$ cat src/rtl/corrector_error.sv
// SECDED Hamming(7,4) error corrector stage: classifies, fixes and extracts data,
// registers it behind a valid/ready handshake and counts error events.
module corrector_error #(
  parameter int CNT_W = 8
) (
  input  logic             clk,
  input  logic             rst,
  input  logic             in_valid,
  output logic             in_ready,
  input  logic [7:0]       palabra_rx,
  input  logic [3:0]       pos_error,
  input  logic             clr_cnt,
  output logic             out_valid,
  input  logic             out_ready,
  output logic [7:0]       palabra_corr,
  output logic [3:0]       dato_corr,
  output logic [1:0]       estado_err,
  output logic [CNT_W-1:0] cnt_simple,
  output logic [CNT_W-1:0] cnt_doble
);

  localparam logic [CNT_W-1:0] CNT_MAX = '1;

  logic [2:0] e;
  logic       eg;
  logic       accept;
  logic [7:0] fix;
  logic [1:0] est;
  logic       simple_ev;
  logic       doble_ev;

  assign e        = pos_error[2:0];
  assign eg       = pos_error[3];
  assign in_ready = !out_valid || out_ready;
  assign accept   = in_valid && in_ready;

  always_comb begin
    fix = palabra_rx;
    est = 2'b11;
    unique case (1'b1)
      (e == 3'd0 && !eg): begin
        est = 2'b00;
      end
      (e != 3'd0 && eg): begin
        fix = palabra_rx ^ (8'd1 << (e - 3'd1));
        est = 2'b01;
      end
      (e == 3'd0 && eg): begin
        fix = palabra_rx ^ 8'h80;
        est = 2'b10;
      end
      default: begin
        est = 2'b11;
      end
    endcase
  end

  // 01 and 10 both count as a single (recoverable) event
  assign simple_ev = accept && (est[1] ^ est[0]);
  assign doble_ev  = accept && (&est);

  always_ff @(posedge clk) begin
    if (rst) begin
      out_valid    <= 1'b0;
      palabra_corr <= '0;
      dato_corr    <= '0;
      estado_err   <= '0;
    end else if (accept) begin
      out_valid    <= 1'b1;
      palabra_corr <= fix;
      dato_corr    <= {fix[6], fix[5], fix[4], fix[2]};
      estado_err   <= est;
    end else if (out_ready) begin
      out_valid    <= 1'b0;
    end
  end

  always_ff @(posedge clk) begin
    if (rst || clr_cnt) begin
      cnt_simple <= '0;
      cnt_doble  <= '0;
    end else begin
      if (simple_ev && cnt_simple != CNT_MAX)
        cnt_simple <= cnt_simple + 1'b1;
      if (doble_ev && cnt_doble != CNT_MAX)
        cnt_doble <= cnt_doble + 1'b1;
    end
  end

endmodule

$ cat config.mk
export PLATFORM = asap7
export DESIGN_NAME = corrector_error
export DESIGN_NICKNAME = d
export VERILOG_FILES = /design/src/rtl/corrector_error.sv
export SDC_FILE = /design/constraint.sdc
export NUM_CORES = 1
export LEC_CHECK = 0
export ABC_AREA = 1
export BUFFER_PORTS_ARGS = -buffer_cell BUFx2_ASAP7_75t_R
export CAP_MARGIN = 20
export CELL_PAD_IN_SITES_DETAIL_PLACEMENT = 0
export CELL_PAD_IN_SITES_GLOBAL_PLACEMENT = 1
export CORE_UTILIZATION = 41
export CORNER = BC
export CTS_CLUSTER_DIAMETER = 30
export DETAILED_ROUTE_END_ITERATION = 8
export PLACE_DENSITY_LB_ADDON = 0.1
export SLEW_MARGIN = 15
export SYNTH_ARGS = -nofsm -noshare
export SYNTH_HDL_FRONTEND = slang
export SYNTH_SLANG_ARGS = --single-unit
$ cat constraint.sdc
# times in ps, capacitances in fF
create_clock -name clk -period 210 [get_ports clk]
set_clock_uncertainty 20 [all_clocks]
set_input_delay 10.5 -clock clk [delete_from_list [all_inputs] [get_ports clk]]
set_output_delay 10.5 -clock clk [all_outputs]
set_load 10 [all_outputs]
==> reports/metrics.cfg <==
[status]
status=complete, no violations

[grt]
grt_first_pass_wirelength_um=713
grt_use_total_pct=5.63
grt_max_degree=15
grt_pass1_vias=1678
overflow=0

[clock_tree]
clk_latency_ps=38
cts.reportedPaths.clkPinSlew_ps=34
cts_tree=built
cts_max_path_buffers=2
cts-hold-fix-buffers=33
cts_setup_buffers=0
cts-buffers-inserted=3
htree_num_levels=1
cts_root_buffer=BUFx2
cts_resized=0
cts.sinks=27

[critical_path]
path_buf_inv=1
crit_top_cell=NOR2x2
rrSetupSlack_ps=14
max_stage_delay_ps=50
worst_setup_path_start_kind=flip-flop
cp.required_ps=220
crit_path_top_delay_cell=DFFHQNx1
crit_family=simple AND/OR/NAND/NOR gates
r2r_end=cnt_doble[0]
worstPathMaxFanout=7
path_cells=OAI21x1 > INVx2 > NAND2x2 > NOR2x2 > AND2x2 > NOR2x2
critPathKind=flip-flop to flip-flop
critPathArrivalTime_ps=206
reg2reg_depth=6
reg2reg_from=out_valid
crit_path_end_kind=flip-flop

[floorplan]
start_util_pct=42.3
die_area_um2=94.8
num_rows=28
die_w_um=9.74
die_h_um=9.74
io_pins=49
fp.coreArea_um2=58.0

[routing]
ant_nets=0
routed_wl_um=424
first_pass_iters=2
drc=0
vias_per_cell=5.29
drt-initial-drc-count=19
num_vias=1746
wl_per_cell_um=1.28

[sta]
finalCritPeriodShare_pct=93.5
finalWorstSetupSlack_ps=13.7
max_freq_mhz=5100
fin_hold_ws_ps=1.64
setup_viol=0
period_minus_slack_ps=196
hold_viol_final=0
slew_headroom_pct=73.1
grt_setup_unrepaired=no
worstMarginPinSlew_ps=85.9
slew_viol_final=0
setup-tns-final_ps=0

[layout]
drive_gt1_share_pct=52.2
n_fill_cell=346
syn_to_final_growth_pct=30.8
antenna_cells=0
nets=292
layout.cells.most_common=BUFx2
utilization_pct=55.4
final_cell_mix=85 x BUFx2, 31 x INVx1, 27 x DFFHQNx1

[synthesis]
synth_area_um2=24.5
ys_seq_elements=27
synth_comb_area_leader=simple AND/OR/NAND/NOR gates
synthXorXnorAreaFrac_pct=9.15
synth_area_per_cell_um2=0.127
yosysSeqAreaShare_pct=32.1
synth_compound_area_share_pct=21.7
synth_fa_ha_area_share_pct=0
synth_simple_gate_area_share_pct=27.7
ys.warnings.count=1
syn_nets=210
yosysUniqueCellTypes=22
syn_inst=193

[placement]
io_buffers=48
place_ws_ps=13.0
gp_congestion=0.503
place_hpwl_um=338

[flow_run]
drv_cap=0

[power]
pwr-share-comb_pct=30.0
seqPwrFrac_pct=49.4
p_int_w=0.000275
powerDensity_mw_per_mm2=12900
p_leak_nw=18.7
p_switching_w=0.000138
switching_share_pct=33.4
peakVddDrop_mv=3.12
clockPowerShare_pct=20.6

[min_path]
min_from=clr_cnt
min-delay-path-class=primary input to flip-flop
holdPathStages=6
hold-path-endpoint=cnt_doble[0]

registers in the layout, summed over array words and instances (netlist names):
name          count
palabra_corr      8
out_valid         1
estado_err        2
cnt_simple        8
cnt_doble         8
cell families after synthesis:
family	Yosys count
AO/OA/AOI/OAI	48
buffers and inverters	45
AND/OR/NAND/NOR	59
XOR/XNOR	14
flip-flops	27
per-layer routing:
layer,wire (um),track usage [%]
M7,0,0
M3,187,10.4
M6,0,0
M2,198,13.3
M4,17,1.60
M5,20,2.02
final cells by class:
cell class	instances	area (um2)	area share, %
Clock buffer	4	0.292	0.908
Inverter	38	1.76	5.49
Multi-Input combinational cell	121	14.4	44.8
Sequential cell	27	7.87	24.5
Tap cell	56	1.63	5.09
Timing Repair Buffer	84	6.17	19.2
worst register-to-register path: stages (launching register included):
cell      delay [ps]
DFFHQNx1          50
OAI21x1           34
INVx2             14
NAND2x2           21
NOR2x2            20
AND2x2            23
NOR2x2             7
power by group through the flow:
stage / logic, W / registers, W / clock network [W]
after floorplan: 0.0000873 / 0.000211 / 0
after global placement: 0.000111 / 0.000212 / 0
after detailed placement: 0.000111 / 0.000212 / 0
after CTS: 0.000125 / 0.000204 / 0.0000878
after global routing: 0.000129 / 0.000205 / 0.0000922
final: 0.000124 / 0.000204 / 0.0000851
synthesized netlist by cell type, drive strengths merged:
library cell  instances  area, um2
OA21                 18       1.84
AO21                  2      0.175
NAND3                 5      0.802
NOR2                 20       2.22
NAND2                17       1.66
XOR2                 14       2.25
AND3                  3      0.262
OAI21                13       1.52
OR2                   1     0.0875
AND2                  3      0.262
AOI211                1      0.175
BUF                   7      0.525
AOI21                14       1.63
NOR3                  6       1.09
INV                  38       1.76
DFFHQN               27       7.87
AND4                  4      0.408
how the worst max path moves through the flow:
| stage | cells after the start | startpoint | slack (ps) | to |
|---|---|---|---|---|
| floorplan | 6 | cnt_doble[4] | 18 | cnt_doble[0] |
| global placement | 6 | out_valid | 17 | cnt_doble[0] |
| detailed placement | 6 | out_valid | 13 | cnt_doble[0] |
| CTS | 6 | out_valid | 13 | cnt_doble[0] |
| global route | 6 | out_valid | 5 | cnt_doble[0] |
| finish | 6 | out_valid | 14 | cnt_doble[0] |
through the flow:
step	area (um2)	power (W)	std cells
detailed placement	29.4	0.000322	293
finish	32.1	0.000414	330
CTS	32.1	0.000417	330
floorplan	24.5	0.000299	193
global route	32.1	0.000426	330
global placement	29.4	0.000322	293
Power figures use the tool's default switching activity.
